$ cat src/rtl/arb_req_pkg.sv
// Shared types and helpers for the arbiter request front end.
package arb_req_pkg;

    localparam int unsigned AGE_W   = 8;
    localparam int unsigned MAX_REQ = 32;

    typedef enum logic [0:0] {
        StIdle,
        StBurst
    } state_e;

    // Bit offset of priority matrix entry (i,j).
    function automatic int unsigned pm_idx(input int unsigned i, input int unsigned j,
                                           input int unsigned n, input int unsigned pw);
        return (i * n + j) * pw;
    endfunction

    // Index of the lowest set bit; 0 when no bit is set.
    function automatic int unsigned lowest_idx(input logic [MAX_REQ-1:0] v);
        int unsigned idx;
        idx = 0;
        for (int unsigned k = MAX_REQ; k > 0; k--) begin
            if (v[k-1]) idx = k - 1;
        end
        return idx;
    endfunction

endpackage

$ cat src/rtl/arb_req_front_if.sv
// Client command, arbiter and transfer signals of the request front end.
interface arb_req_front_if #(
    parameter int unsigned NUM_REQUESTORS = 4,
    parameter int unsigned PRIORITY_WIDTH = 2,
    parameter int unsigned LEN_WIDTH      = 4
);
    logic [NUM_REQUESTORS-1:0]                               cli_valid;
    logic [NUM_REQUESTORS*LEN_WIDTH-1:0]                     cli_len;
    logic [NUM_REQUESTORS-1:0]                               cli_ready;
    logic [NUM_REQUESTORS-1:0]                               req;
    logic [NUM_REQUESTORS*NUM_REQUESTORS*PRIORITY_WIDTH-1:0] priority_matrix;
    logic [NUM_REQUESTORS-1:0]                               grant;
    logic                                                    grant_valid;
    logic                                                    xfer_ready;
    logic                                                    xfer_active;
    logic [NUM_REQUESTORS-1:0]                               xfer_owner;
    logic                                                    xfer_beat;
    logic                                                    xfer_last;
    logic [NUM_REQUESTORS-1:0]                               done;

    modport slave (
        input  cli_valid, cli_len, grant, grant_valid, xfer_ready,
        output cli_ready, req, priority_matrix, xfer_active, xfer_owner, xfer_beat,
        xfer_last, done
    );

    modport master (
        output cli_valid, cli_len, grant, grant_valid, xfer_ready,
        input  cli_ready, req, priority_matrix, xfer_active, xfer_owner, xfer_beat,
        xfer_last, done
    );
endinterface

$ cat src/rtl/arb_req_slot.sv
// One client's command slot: pending flag, remaining beats and, with
// ARB_REQ_AGING_EN, a saturating wait age mapped to a priority level.
module arb_req_slot
    import arb_req_pkg::*;
#(
`ifdef ARB_REQ_AGING_EN
    parameter int unsigned PRIORITY_WIDTH = 2,
    parameter int unsigned AGE_SHIFT      = 2,
`endif
    parameter int unsigned LEN_WIDTH      = 4
) (
    input  logic                      clk,
    input  logic                      rst,
    input  logic                      i_accept,
    input  logic [LEN_WIDTH-1:0]      i_len,
    input  logic                      i_win,
    input  logic                      i_owner,
    input  logic                      i_beat,
    output logic                      o_pending,
    output logic                      o_pending_next,
`ifdef ARB_REQ_AGING_EN
    output logic [PRIORITY_WIDTH-1:0] o_prio,
`endif
    output logic [LEN_WIDTH-1:0]      o_beats_left
);
    logic                 r_pending;
    logic [LEN_WIDTH-1:0] r_beats_left;
    logic                 w_clear;

    always_comb begin
        w_clear        = i_beat & (r_beats_left == '0);
        o_pending_next = i_accept | (r_pending & ~w_clear);
    end

    always_ff @(posedge clk or posedge rst) begin
        if (rst) begin
            r_pending    <= 1'b0;
            r_beats_left <= '0;
        end else begin
            r_pending <= o_pending_next;
            if (i_accept) begin
                r_beats_left <= i_len;
            end else if (i_beat && (r_beats_left != '0)) begin
                r_beats_left <= r_beats_left - 1'b1;
            end
        end
    end

    assign o_pending    = r_pending;
    assign o_beats_left = r_beats_left;

`ifdef ARB_REQ_AGING_EN
    localparam logic [AGE_W-1:0] PRIO_MAX = AGE_W'((1 << PRIORITY_WIDTH) - 1);

    logic [AGE_W-1:0] r_age;
    logic [AGE_W-1:0] w_level;

    always_ff @(posedge clk or posedge rst) begin
        if (rst) begin
            r_age <= '0;
        end else if (i_accept || i_win) begin
            r_age <= '0;
        end else if (r_pending && !i_owner && !(&r_age)) begin
            r_age <= r_age + 1'b1;
        end
    end

    always_comb begin
        w_level = r_age >> AGE_SHIFT;
        o_prio  = (w_level > PRIO_MAX) ? PRIO_MAX[PRIORITY_WIDTH-1:0]
                                       : w_level[PRIORITY_WIDTH-1:0];
    end
`endif

endmodule

$ cat src/rtl/arb_req_front.sv
// Requestor front end for the matrix arbiter: per-client command slots, request
// and priority-matrix registers, and a burst engine. Aging via ARB_REQ_AGING_EN.
module arb_req_front
    import arb_req_pkg::*;
#(
    parameter int unsigned NUM_REQUESTORS = 4,
    parameter int unsigned PRIORITY_WIDTH = 2,
    parameter int unsigned LEN_WIDTH      = 4,
    parameter int unsigned AGE_SHIFT      = 2
) (
    input logic            clk,
    input logic            rst,
    arb_req_front_if.slave bus
);
    localparam int unsigned N    = NUM_REQUESTORS;
    localparam int unsigned PM_W = N * N * PRIORITY_WIDTH;

`ifdef ARB_REQ_AGING_EN
    localparam logic [PM_W-1:0] PM_RESET = '0;
`else
    function automatic logic [PM_W-1:0] static_pm();
        logic [PM_W-1:0] m;
        m = '0;
        for (int unsigned i = 0; i < N; i++) begin
            for (int unsigned j = 0; j < N; j++) begin
                if (i < j) m[pm_idx(i, j, N, PRIORITY_WIDTH) +: PRIORITY_WIDTH] = PRIORITY_WIDTH'(1);
            end
        end
        return m;
    endfunction

    localparam logic [PM_W-1:0] PM_RESET = static_pm();
`endif

    state_e               r_state;
    state_e               w_state_next;
    logic [N-1:0]         r_owner;
    logic [N-1:0]         r_req;
    logic [N-1:0]         r_done;
    logic [PM_W-1:0]      r_pm;
    logic [N-1:0]         w_owner_next;
    logic [N-1:0]         w_cand;
    logic [N-1:0]         w_pick;
    logic [N-1:0]         w_pending;
    logic [N-1:0]         w_pending_next;
    logic [LEN_WIDTH-1:0] w_beats_left [N];
    logic [LEN_WIDTH-1:0] w_owner_left;
    logic [PM_W-1:0]      w_pm_next;
    logic                 w_start;
    logic                 w_active;
    logic                 w_beat;
    logic                 w_last;
    logic                 w_end;
`ifdef ARB_REQ_AGING_EN
    logic [PRIORITY_WIDTH-1:0] w_prio [N];
`endif

    for (genvar i = 0; i < N; i++) begin : g_slot
        arb_req_slot #(
`ifdef ARB_REQ_AGING_EN
            .PRIORITY_WIDTH (PRIORITY_WIDTH),
            .AGE_SHIFT      (AGE_SHIFT),
`endif
            .LEN_WIDTH      (LEN_WIDTH)
        ) u_slot (
            .clk            (clk),
            .rst            (rst),
            .i_accept       (bus.cli_valid[i] & ~w_pending[i]),
            .i_len          (bus.cli_len[i*LEN_WIDTH +: LEN_WIDTH]),
            .i_win          (w_start & w_pick[i]),
            .i_owner        (r_owner[i]),
            .i_beat         (w_beat & r_owner[i]),
            .o_pending      (w_pending[i]),
            .o_pending_next (w_pending_next[i]),
`ifdef ARB_REQ_AGING_EN
            .o_prio         (w_prio[i]),
`endif
            .o_beats_left   (w_beats_left[i])
        );
    end

    // Grants arriving during a burst or for empty slots are ignored.
    always_comb begin
        w_cand  = bus.grant & w_pending & ~r_owner;
        w_pick  = N'(1) << lowest_idx(MAX_REQ'(w_cand));
        w_start = (r_state == StIdle) & bus.grant_valid & (|w_cand);
        w_owner_left = '0;
        for (int unsigned i = 0; i < N; i++) begin
            if (r_owner[i]) w_owner_left = w_owner_left | w_beats_left[i];
        end
    end

    always_ff @(posedge clk or posedge rst) begin
        if (rst) r_state <= StIdle;
        else     r_state <= w_state_next;
    end

    always_comb begin
        w_state_next = r_state;
        case (r_state)
            StIdle:  if (w_start) w_state_next = StBurst;
            StBurst: if (w_end)   w_state_next = StIdle;
            default: w_state_next = StIdle;
        endcase
    end

    always_comb begin
        w_active = (r_state == StBurst);
        w_beat   = w_active & bus.xfer_ready;
        w_last   = w_active & (w_owner_left == '0);
        w_end    = w_beat & w_last;
        bus.xfer_active = w_active;
        bus.xfer_beat   = w_beat;
        bus.xfer_last   = w_last;
    end

    always_comb begin
        if (w_start)    w_owner_next = w_pick;
        else if (w_end) w_owner_next = '0;
        else            w_owner_next = r_owner;
    end

`ifdef ARB_REQ_AGING_EN
    always_comb begin
        w_pm_next = '0;
        for (int unsigned i = 0; i < N; i++) begin
            for (int unsigned j = 0; j < N; j++) begin
                if (i != j) w_pm_next[pm_idx(i, j, N, PRIORITY_WIDTH) +: PRIORITY_WIDTH] = w_prio[i];
            end
        end
    end
`else
    assign w_pm_next = PM_RESET;
`endif

    // The owner's request drops on the same edge its grant is taken.
    always_ff @(posedge clk or posedge rst) begin
        if (rst) begin
            r_owner <= '0;
            r_req   <= '0;
            r_done  <= '0;
            r_pm    <= PM_RESET;
        end else begin
            r_owner <= w_owner_next;
            r_req   <= w_pending_next & ~w_owner_next;
            r_done  <= w_end ? r_owner : '0;
            r_pm    <= w_pm_next;
        end
    end

    assign bus.cli_ready       = ~w_pending;
    assign bus.req             = r_req;
    assign bus.priority_matrix = r_pm;
    assign bus.xfer_owner      = r_owner;
    assign bus.done            = r_done;

endmodule

$ cat src/flat_wrapper.sv
// flat-port wrapper written by rule: the top's interface ports become plain ports
module arb_req_front_flat import arb_req_pkg::*;
#(
    parameter int unsigned NUM_REQUESTORS = 4,
    parameter int unsigned PRIORITY_WIDTH = 2,
    parameter int unsigned LEN_WIDTH      = 4,
    parameter int unsigned AGE_SHIFT      = 2
)
  (clk, rst, bus_cli_valid, bus_cli_len, bus_grant, bus_grant_valid, bus_xfer_ready, bus_cli_ready, bus_req, bus_priority_matrix, bus_xfer_active, bus_xfer_owner, bus_xfer_beat, bus_xfer_last, bus_done);
  arb_req_front_if #(.NUM_REQUESTORS(NUM_REQUESTORS), .PRIORITY_WIDTH(PRIORITY_WIDTH), .LEN_WIDTH(LEN_WIDTH)) bus_i ();
  input logic clk;
  input logic rst;
  input wire logic [$bits(bus_i.cli_valid)-1:0] bus_cli_valid;
  input wire logic [$bits(bus_i.cli_len)-1:0] bus_cli_len;
  input wire logic [$bits(bus_i.grant)-1:0] bus_grant;
  input wire logic [$bits(bus_i.grant_valid)-1:0] bus_grant_valid;
  input wire logic [$bits(bus_i.xfer_ready)-1:0] bus_xfer_ready;
  output wire logic [$bits(bus_i.cli_ready)-1:0] bus_cli_ready;
  output wire logic [$bits(bus_i.req)-1:0] bus_req;
  output wire logic [$bits(bus_i.priority_matrix)-1:0] bus_priority_matrix;
  output wire logic [$bits(bus_i.xfer_active)-1:0] bus_xfer_active;
  output wire logic [$bits(bus_i.xfer_owner)-1:0] bus_xfer_owner;
  output wire logic [$bits(bus_i.xfer_beat)-1:0] bus_xfer_beat;
  output wire logic [$bits(bus_i.xfer_last)-1:0] bus_xfer_last;
  output wire logic [$bits(bus_i.done)-1:0] bus_done;
  assign bus_i.cli_valid = bus_cli_valid;
  assign bus_i.cli_len = bus_cli_len;
  assign bus_i.grant = bus_grant;
  assign bus_i.grant_valid = bus_grant_valid;
  assign bus_i.xfer_ready = bus_xfer_ready;
  assign bus_cli_ready = bus_i.cli_ready;
  assign bus_req = bus_i.req;
  assign bus_priority_matrix = bus_i.priority_matrix;
  assign bus_xfer_active = bus_i.xfer_active;
  assign bus_xfer_owner = bus_i.xfer_owner;
  assign bus_xfer_beat = bus_i.xfer_beat;
  assign bus_xfer_last = bus_i.xfer_last;
  assign bus_done = bus_i.done;
  arb_req_front #(.NUM_REQUESTORS(NUM_REQUESTORS), .PRIORITY_WIDTH(PRIORITY_WIDTH), .LEN_WIDTH(LEN_WIDTH), .AGE_SHIFT(AGE_SHIFT)) u_core (.clk(clk), .rst(rst), .bus(bus_i));
endmodule
$ cat config.mk
export PLATFORM = asap7
export DESIGN_NAME = arb_req_front_flat
export DESIGN_NICKNAME = d
export VERILOG_FILES = /design/src/rtl/arb_req_pkg.sv /design/src/rtl/arb_req_front_if.sv /design/src/rtl/arb_req_slot.sv /design/src/rtl/arb_req_front.sv /design/src/flat_wrapper.sv
export SDC_FILE = /design/constraint.sdc
export NUM_CORES = 1
export LEC_CHECK = 0
export BUFFER_PORTS_ARGS = -buffer_cell BUFx2_ASAP7_75t_R
export CAP_MARGIN = 25
export CORE_UTILIZATION = 30
export CORNER = BC
export DETAILED_ROUTE_END_ITERATION = 8
export GPL_TIMING_DRIVEN = 1
export PLACE_DENSITY = 0.64
export SYNTH_ARGS = -nofsm -noshare
export SYNTH_HDL_FRONTEND = slang
export SYNTH_SLANG_ARGS = --single-unit
export TNS_END_PERCENT = 10
$ cat constraint.sdc
# times in ps, capacitances in fF
create_clock -name clk -period 180 [get_ports clk]
set_input_delay 0 -clock clk [delete_from_list [all_inputs] [get_ports clk]]
set_output_delay 0 -clock clk [all_outputs]
set_load 0.5 [all_outputs]
==> impl_metrics.yaml, run 1 <==
min_path:
  min_path_type: "in -> reg"
  holdPathEnd: "u_core.g_slot[2].u_slot.o_beats_left[2]$_DFFE_PP0P_"
  hold_start: "bus_cli_valid[2]"
  worstHoldPathCells: 4
floorplan:
  core_um2: 96.1
  ioPinCount: 79
  start_util_pct: 30.9
  die_h_um: 11.9
  die_x_um: 11.9
  die_area_um2: 143
  rows: 36
final_layout:
  n_antenna_cell: 0
  nets: 431
  design_area_um2: 43.7
  finalNonFillerCells: 476
  nFillCells: 530
  area_growth_pct: 47.2
  multi_input_area_um2: 12.7
  ff_latch_area_um2: 12.5
  final_layout_size_suffix_gt1_share_pct: 47.5
sta:
  final_hold_viol_count: 0
  worst_slack_ps: -2.32
  whs_ps: 1.40
  worst_slew_pin_slew_ps: 76.1
  setup_viol: 2
  skew_ps: 3.46
  fin_crit_sh_pct: 101
  period_needed_ps: 182
  max_slew_margin_pct: 76.2
  drv_slew: 0
  max_freq_mhz: 5480
  rsz0062_at_grt: "yes"
placement:
  io_buffers: 46
  gp_congestion: 0.547
  placed_area_um2: 37.4
  dp_cells: 398
  place_ws_ps: 2.79
  hpwl_um: 513
setup_path:
  start_kind: "flip-flop"
  crit_type: "reg -> reg"
  cp.arrival_ps: 218
  slowest_delay_ps: 50
  reg2reg_depth: 5
  crit_start: "u_core.bus.xfer_owner[3]$_DFF_PP0_"
  path_cells: "BUFx3, AO33x2, OA211x2, OR3x2, OA211x2"
  cpMostUsedCell: "OA211x2"
  slowest_stage: "DFFASRHQNx1"
  critPathMaxFanout: 5
  ff2ff_setup_slack_ps: -2
  required_ps: 216
  critPathCaptureType: "flip-flop"
  r2r-end: "u_core.bus.req[0]$_DFF_PP0_"
  r2r_start: "u_core.bus.xfer_owner[3]$_DFF_PP0_"
logic_synthesis:
  synth_ff_type: "DFFASRHQNx1"
  async_reset_ff_share_pct: 100
  yosysTopAreaCell: "DFFASRHQNx1"
  yosysSeqAreaShare_pct: 42.1
  synth_top_area_share_pct: 42.1
  yosysWarnings: 1
  yosysUniqueCellTypes: 31
  netlist_area_um2: 29.7
  ys_seq_elements: 33
  avgSynthCellArea_um2: 0.129
  synth_area_leaders: "DFFASRHQNx1 42%, BUFx2 8.8%, AND3x1 5.6%"
  syn_inst: 230
detailed_routing:
  firstDrtPassIters: 3
  vias: 2526
  antenna_left: 0
  wl_um: 689
  post_drt_wl_per_cell_um: 1.45
  via_per_inst: 5.31
  drt_iter0_markers: 94
  drc: 0
cts:
  cts_tree: "built"
  h-tree-depth: 2
  insertion_delay_ps: 39
  root_buffer: "BUFx2"
  cts.sinks: 33
  cts_buffer_depth: 2
  numCtsBuffers: 5
  path_clk_slew_ps: 24
grt:
  grt_overflow: 0
  grt_max_degree: 34
  grt_pass1_vias: 2660
  grt_pass1_wl_um: 1130
  grtUsageTotal_pct: 6.13
pwr:
  p_per_area_mw_per_mm2: 31500
  ir_drop_mv: 9.10
  power_mw: 1.38
  p_leak_nw: 24.2
status:
  violations: "negative setup slack"
  run_status: "complete, but fails checks"
run:
  cap_violations: 0
[metal layers]
metal	GRT usage, %	routed length (um)
M7	0	0
M6	0	0
M5	2.65	49
M4	2.21	65
M3	12.8	322
M2	12.4	251
[cell usage in the layout, fill, tap and decap left out, types with 4 or more instances in the layout]
master,n
AO21x1,14
TIELOx1,26
OA211x2,4
AND4x1,8
OA21x2,7
XNOR2x2,6
BUFx3,33
TIEHIx1,39
NAND2x1,12
OR3x1,7
OAI21x1,6
OR2x2,4
BUFx2,111
OR3x2,4
OR4x1,5
AND3x1,19
INVx1,35
DFFASRHQNx1,33
[sequential cells by signal, summed over array words and instances (netlist names)]
| register | count |
|---|---|
| u_core.g_slot.u_slot.o_beats_left | 16 |
| u_core.bus.done | 4 |
| u_core.bus.req | 4 |
| u_core.bus.xfer_owner | 4 |
| u_core.g_slot.u_slot.o_pending | 4 |
| u_core.bus.xfer_active | 1 |
[what timing repair did]
item / 4_1_cts / 5_1_grt
hold buffers: 60 / 0
resized for setup: 5 / 0
setup buffers: 10 / 0
endpoints found under the hold margin: 64 / 0
setup endpoints to repair: 1 / 6
pin swaps: 6 / 6
[cells by family (layout without fill, tap and decap cells)]
logic type	count (synthesis)	count (layout)	share of synthesized area [%]
buf+inv	76	187	15.2
simple gates	72	72	23.2
compound gates	38	38	14.3
flops	33	33	42.1
xor+xnor	9	9	4.86
other cells	2	65	0.295
[cell usage after synthesis (4+ instances only)]
cell / count
AND4x1: 8
OR4x1: 5
OAI21x1: 6
XNOR2x2: 6
OA21x2: 7
BUFx2: 36
AND3x2: 4
INVx1: 35
OR2x2: 4
OR3x1: 7
AO21x1: 14
DFFASRHQNx1: 33
NAND2x1: 13
OA211x2: 4
AND3x1: 19
OR3x2: 4
[worst max-delay path, delay by kind of cell (launching register included)]
family	cells	cell delay [ps]
and+or+nand+nor	1	27
AOI/OAI and AO/OA	3	83
DFF	1	50
buffers and inverters	1	19
[how the worst max path moves through the flow]
| stage | depth (start not counted) | to | slack (ps) |
|---|---|---|---|
| final | 5 | u_core.bus.req[0]$_DFF_PP0_ | -2 |
| after global routing | 5 | u_core.bus.req[0]$_DFF_PP0_ | -8 |
| after CTS | 6 | bus_xfer_last | -2 |
| after detailed placement | 5 | u_core.bus.req[2]$_DFF_PP0_ | 3 |
| after global placement | 5 | u_core.bus.req[1]$_DFF_PP0_ | 5 |
| after floorplan | 5 | u_core.bus.req[0]$_DFF_PP0_ | -0.1 |
[where the power goes]
| group | internal [mW] | switching, mW | total [mW] | leakage, nW |
|---|---|---|---|---|
| logic | 0.430 | 0.294 | 0.724 | 19.7 |
| registers | 0.370 | 0.0671 | 0.437 | 3.83 |
| clock network | 0.119 | 0.0976 | 0.217 | 0.718 |
[final cells by class]
| class | instances | area share [%] |
|---|---|---|
| clock buffer | 8 | 2.07 |
| multi-input combinational | 119 | 29.2 |
| inverter | 39 | 4.07 |
| sequential | 33 | 28.6 |
| tie | 65 | 6.50 |
| timing repair buffer | 140 | 24.8 |
| tap | 72 | 4.80 |
[metrics by stage]
step / util, % / setup TNS (ps)
after floorplan: - / -0.104
after global placement: 38.9 / 0
after detailed placement: 38.9 / 0
after CTS: 45.5 / -3.82
after global routing: 45.5 / -18.6
final: 45.5 / -2.55
Power figures use the tool's default switching activity.
==> run 2, diff against run 1 <==
- PLACE_DENSITY: 0.64 -> 0.62
- clock period: 180 -> 200 ps (I/O delays scaled with it)
==> impl_metrics.yaml, run 2 (synthesis gave the netlist of run 1 again) <==
setup_path:
  reg2reg_depth: 6
  cp.arrival_ps: 222
  slowest_delay_ps: 51
  crit_start: "u_core.g_slot[1].u_slot.o_beats_left[2]$_DFFE_PP0P_"
  required_ps: 227
  slowest_stage: "DFFASRHQNx1"
  cp.buffers_inverters: 1
  critPathMaxFanout: 3
  cp_top_family: "simple AND/OR/NAND/NOR gates"
  path_cells: "AND4x1, OR4x1, OR3x1, XOR2x2, AO21x1, BUFx2"
  crit_type: "reg -> reg"
  start_kind: "flip-flop"
  r2r_start: "u_core.g_slot[1].u_slot.o_beats_left[2]$_DFFE_PP0P_"
  cp.depth: 6
  critPathCaptureType: "flip-flop"
  ff2ff_setup_slack_ps: 5
floorplan:
  core_um2: 96.1
  ioPinCount: 79
  die_x_um: 11.9
  die_h_um: 11.9
  rows: 36
  start_util_pct: 30.9
  die_area_um2: 143
final_layout:
  n_antenna_cell: 0
  layout.cells.most_common: "BUFx2"
  fin_util_pct: 43.9
  nFillCells: 545
  final_cell_mix: "114 x BUFx2, 39 x TIEHIx1, 35 x INVx1, 33 x DFFASRHQNx1, 26 x TIELOx1"
  largest_reg_flops: 16
  ff_latch_area_um2: 12.5
  nets: 417
  area_growth_pct: 42.1
  final_layout_size_suffix_gt1_share_pct: 45.4
  multi_input_area_um2: 12.6
grt:
  grtUsageTotal_pct: 5.92
  grt_max_degree: 34
  m4_usage_pct: 2.62
  grt-busiest-layer: "M2"
  grt_pass1_wl_um: 1080
  grt_overflow: 0
  grt_pass1_vias: 2449
  m2_usage_pct: 12.2
  m3_usage_pct: 11.8
detailed_routing:
  via_per_inst: 5.45
  antenna_left: 0
  firstDrtPassIters: 4
  drc: 0
  drt_iter0_markers: 48
  wl_um: 674
  post_drt_wl_per_cell_um: 1.46
  vias: 2516
sta:
  rsz0062_at_grt: "no"
  skew_ps: 3.06
  setup_tns_ps: 0
  max_slew_margin_pct: 74.4
  fin_crit_sh_pct: 97.4
  max_freq_mhz: 5140
  setup_viol: 0
  final_hold_viol_count: 0
  whs_ps: 3.87
  period_needed_ps: 195
  drv_slew: 0
  worst_slew_pin_slew_ps: 81.8
pwr:
  p_leak_nw: 22.5
  ir_drop_mv: 7.77
  power_mw: 1.25
  p_per_area_mw_per_mm2: 29500
placement:
  gp_congestion: 0.553
  hpwl_um: 522
  io_buffers: 46
min_path:
  worstHoldPathCells: 4
  min_path_type: "in -> reg"
  hold_start: "bus_xfer_ready"
cts:
  cts.sinks: 33
  numCtsBuffers: 5
  h-tree-depth: 2
  cts_tree: "built"
  path_clk_slew_ps: 23
  cts_buffer_depth: 2
  insertion_delay_ps: 38
  root_buffer: "BUFx2"
run:
  cap_violations: 0
status:
  run_status: "completed"
run 2: cell type report:
cell class                      count  area share, %
Timing Repair Buffer              126           22.4
Tie cell                           65           6.74
Multi-Input combinational cell    119           29.8
Clock buffer                        8           2.25
Inverter                           39           4.22
Tap cell                           72           4.98
Sequential cell                    33           29.6
run 2: worst paths after layout:
| check | endpoint |
|---|---|
| min in group asynchronous | u_core.bus.done[3]$_DFF_PP0_ |
| setup / recovery | u_core.g_slot[1].u_slot.o_beats_left[2]$_DFFE_PP0P_ |
| hold / removal | u_core.bus.done[0]$_DFF_PP0_ |
| max in group asynchronous | u_core.g_slot[1].u_slot.o_pending$_DFF_PP0_ |
| hold reg to reg | u_core.g_slot[1].u_slot.o_pending$_DFF_PP0_ |
| setup reg to reg | u_core.g_slot[1].u_slot.o_beats_left[2]$_DFFE_PP0P_ |
run 2: worst reg2reg max path, stage by stage (launching register included):
cell,delay [ps]
DFFASRHQNx1,51
AND4x1,23
OR4x1,36
OR3x1,25
XOR2x2,25
AO21x1,13
BUFx2,13
run 2: where the power goes:
group / switching (mW) / internal (mW)
clock network: 0.0850 / 0.112
registers: 0.0709 / 0.333
logic: 0.257 / 0.387
total: 0.413 / 0.832
run 2: metal layers:
metal	wire length (um)	up-vias	share of wire, %
M7	0	-	0
M1	-	989	-
M6	0	0	0
M3	316	150	47
M5	42	0	6.2
M2	242	1327	36
M4	72	50	11
run 2: per-stage QoR:
| step | cell area (um2) | std cells | worst slack (ps) |
|---|---|---|---|
| global route | 42.2 | 462 | 0.208 |
| CTS | 42.0 | 460 | 4.32 |
| global placement | 36.5 | 389 | 15.0 |
| finish | 42.2 | 462 | 5.29 |
| floorplan | 32.5 | 293 | 14.0 |
| detailed placement | 36.5 | 389 | 13.6 |
run 2: repair_timing:
item / 4_1_cts / 5_1_grt
hold buffers: 63 / 0
setup buffers: 0 / 2
endpoints found under the hold margin: 64 / 0
endpoints found under the setup margin: 0 / 2
gates resized for setup: 0 / 0
==> run 3, diff against run 2 <==
- ABC_AREA: default -> 1
- BUFFER_PORTS_ARGS: -buffer_cell BUFx2_ASAP7_75t_R -> default
- DONT_BUFFER_PORTS: default -> 1
- PLACE_DENSITY: 0.62 -> 0.55
==> impl_metrics.yaml, run 3 <==
status:
  run_status: "completed"
cts:
  postCtsResizedCells: 0
  post-cts-setup-buffers: 0
  numCtsBuffers: 5
  hold_buffers: 73
  h-tree-depth: 2
  cts_buffer_depth: 2
  cts_tree: "built"
  path_clk_slew_ps: 23
  insertion_delay_ps: 38
  root_buffer: "BUFx2"
  cts.sinks: 33
logic_synthesis:
  ys_seq_elements: 33
  synth_top_area_share_pct: 38.7
  syn_inst: 254
  async_reset_ff_share_pct: 100
  synth_area_leaders: "DFFASRHQNx1 39%, BUFx2 8.1%, AO21x1 7.3%"
  avgSynthCellArea_um2: 0.127
  netlist_top_cells_count: "36 x BUFx2, 33 x DFFASRHQNx1, 29 x INVx1, 27 x AO21x1, 18 x NAND2x1"
  yosysUniqueCellTypes: 32
  synth_ff_type: "DFFASRHQNx1"
  synth.most_common_cell: "BUFx2"
  yosysTopAreaCell: "DFFASRHQNx1"
  yosysSeqAreaShare_pct: 38.7
  netlist_area_um2: 32.4
  yosysWarnings: 1
final_layout:
  largest_reg_flops: 16
  design_area_um2: 41.0
  multi_input_area_um2: 15.2
  nets: 394
  ff_latch_area_um2: 12.5
  final_cell_mix: "81 x BUFx2, 39 x TIEHIx1, 33 x DFFASRHQNx1, 29 x INVx1, 27 x AO21x1"
  final_layout_size_suffix_gt1_share_pct: 36.2
  n_antenna_cell: 0
  nFillCells: 626
  finalNonFillerCells: 443
  area_growth_pct: 26.9
  fin_util_pct: 38.8
  layout.cells.most_common: "BUFx2"
sta:
  setup_tns_ps: 0
  fin_crit_sh_pct: 95.4
  worst_slack_ps: 9.16
  max_freq_mhz: 5240
  rsz0062_at_grt: "no"
  drv_slew: 0
  max_slew_margin_pct: 75.1
  setup_viol: 0
  worst_slew_pin_slew_ps: 79.7
  whs_ps: 2.05
  final_hold_viol_count: 0
  skew_ps: 3.38
  period_needed_ps: 191
floorplan:
  die_x_um: 12.4
  rows: 38
  ioPinCount: 79
  die_h_um: 12.4
  core_um2: 106
  die_area_um2: 153
  start_util_pct: 30.6
grt:
  grt_pass1_wl_um: 1060
  grt_max_degree: 25
  grt_pass1_vias: 2452
  grt_overflow: 0
  grtUsageTotal_pct: 5.45
placement:
  io_buffers: 0
  placed_area_um2: 35.1
  hpwl_um: 507
  gp_congestion: 0.515
  place_ws_ps: 18.8
  dp_cells: 362
setup_path:
  start_kind: "flip-flop"
  critPathMaxFanout: 10
  crit_start: "u_core.g_slot[1].u_slot.o_beats_left[0]$_DFFE_PP0P_"
  r2r_start: "u_core.g_slot[1].u_slot.o_beats_left[0]$_DFFE_PP0P_"
  critPathCaptureType: "flip-flop"
  crit_type: "reg -> reg"
  reg2reg_depth: 7
  required_ps: 227
  r2r-end: "u_core.bus.xfer_active$_DFF_PP0_"
  cp.arrival_ps: 218
  ff2ff_setup_slack_ps: 9
detailed_routing:
  via_per_inst: 5.37
  drt_iter0_markers: 48
  post_drt_wl_per_cell_um: 1.51
  vias: 2377
  drc: 0
  firstDrtPassIters: 4
  antenna_left: 0
  wl_um: 668
min_path:
  min_path_type: "in -> reg"
  worstHoldPathCells: 4
  hold_start: "bus_grant[3]"
  holdPathEnd: "u_core.bus.xfer_owner[3]$_DFF_PP0_"
pwr:
  p_leak_nw: 20.9
  power_mw: 1.51
  p_per_area_mw_per_mm2: 36800
  ir_drop_mv: 6.86
run:
  cap_violations: 0
run 3: power breakdown:
part | total (mW) | switching (mW) | internal (mW)
clock network | 0.137 | 0.0846 | 0.0527
logic | 0.865 | 0.428 | 0.438
registers | 0.507 | 0.122 | 0.385
run 3: worst max path at each step:
stage	end	slack (ps)	cells past startpoint
2_1_floorplan	u_core.bus.xfer_owner[2]$_DFF_PP0_	28	6
3_3_place_gp	u_core.bus.xfer_owner[0]$_DFF_PP0_	21	6
3_5_place_dp	u_core.bus.xfer_owner[0]$_DFF_PP0_	19	6
4_1_cts	u_core.bus.xfer_active$_DFF_PP0_	9	7
5_1_grt	u_core.bus.xfer_active$_DFF_PP0_	3	7
6_report	u_core.bus.xfer_active$_DFF_PP0_	9	7
run 3: critical path, cell delays in order, from the launching register on:
cell and delay [ps]:
DFFASRHQNx1 58, NAND2x2 24, OAI21x1 11, NAND2x1 16, NOR3x2 25, AO21x1 22, BUFx2 14, NAND2x1 7
run 3: layout make-up:
type	instances	area share (%)
inverter	38	4.58
tie	65	6.93
clock buffer	8	1.42
tap	76	5.40
multi-input combinational	144	36.9
sequential	33	30.5
timing repair buffer	79	14.2
run 3: cell families after synthesis:
logic type | Yosys count | synth area share [%]
xor gates and xnor gates | 5 | 2.52
DFF | 33 | 38.7
AOI/OAI and AO/OA | 50 | 15.8
other | 2 | 0.270
and+or+nand+nor | 89 | 28.5
buffers and inverters | 75 | 14.2
run 3: layer usage:
layer | share of wire (%) | vias to the layer above | routed length (um) | track usage [%]
M5 | 7.2 | 0 | 48 | 2.78
M7 | 0 | - | 0 | 0
M6 | 0 | 0 | 0 | 0
M3 | 46 | 134 | 307 | 10.7
M1 | - | 930 | - | -
M2 | 35 | 1263 | 233 | 10.7
M4 | 12 | 50 | 78 | 2.82
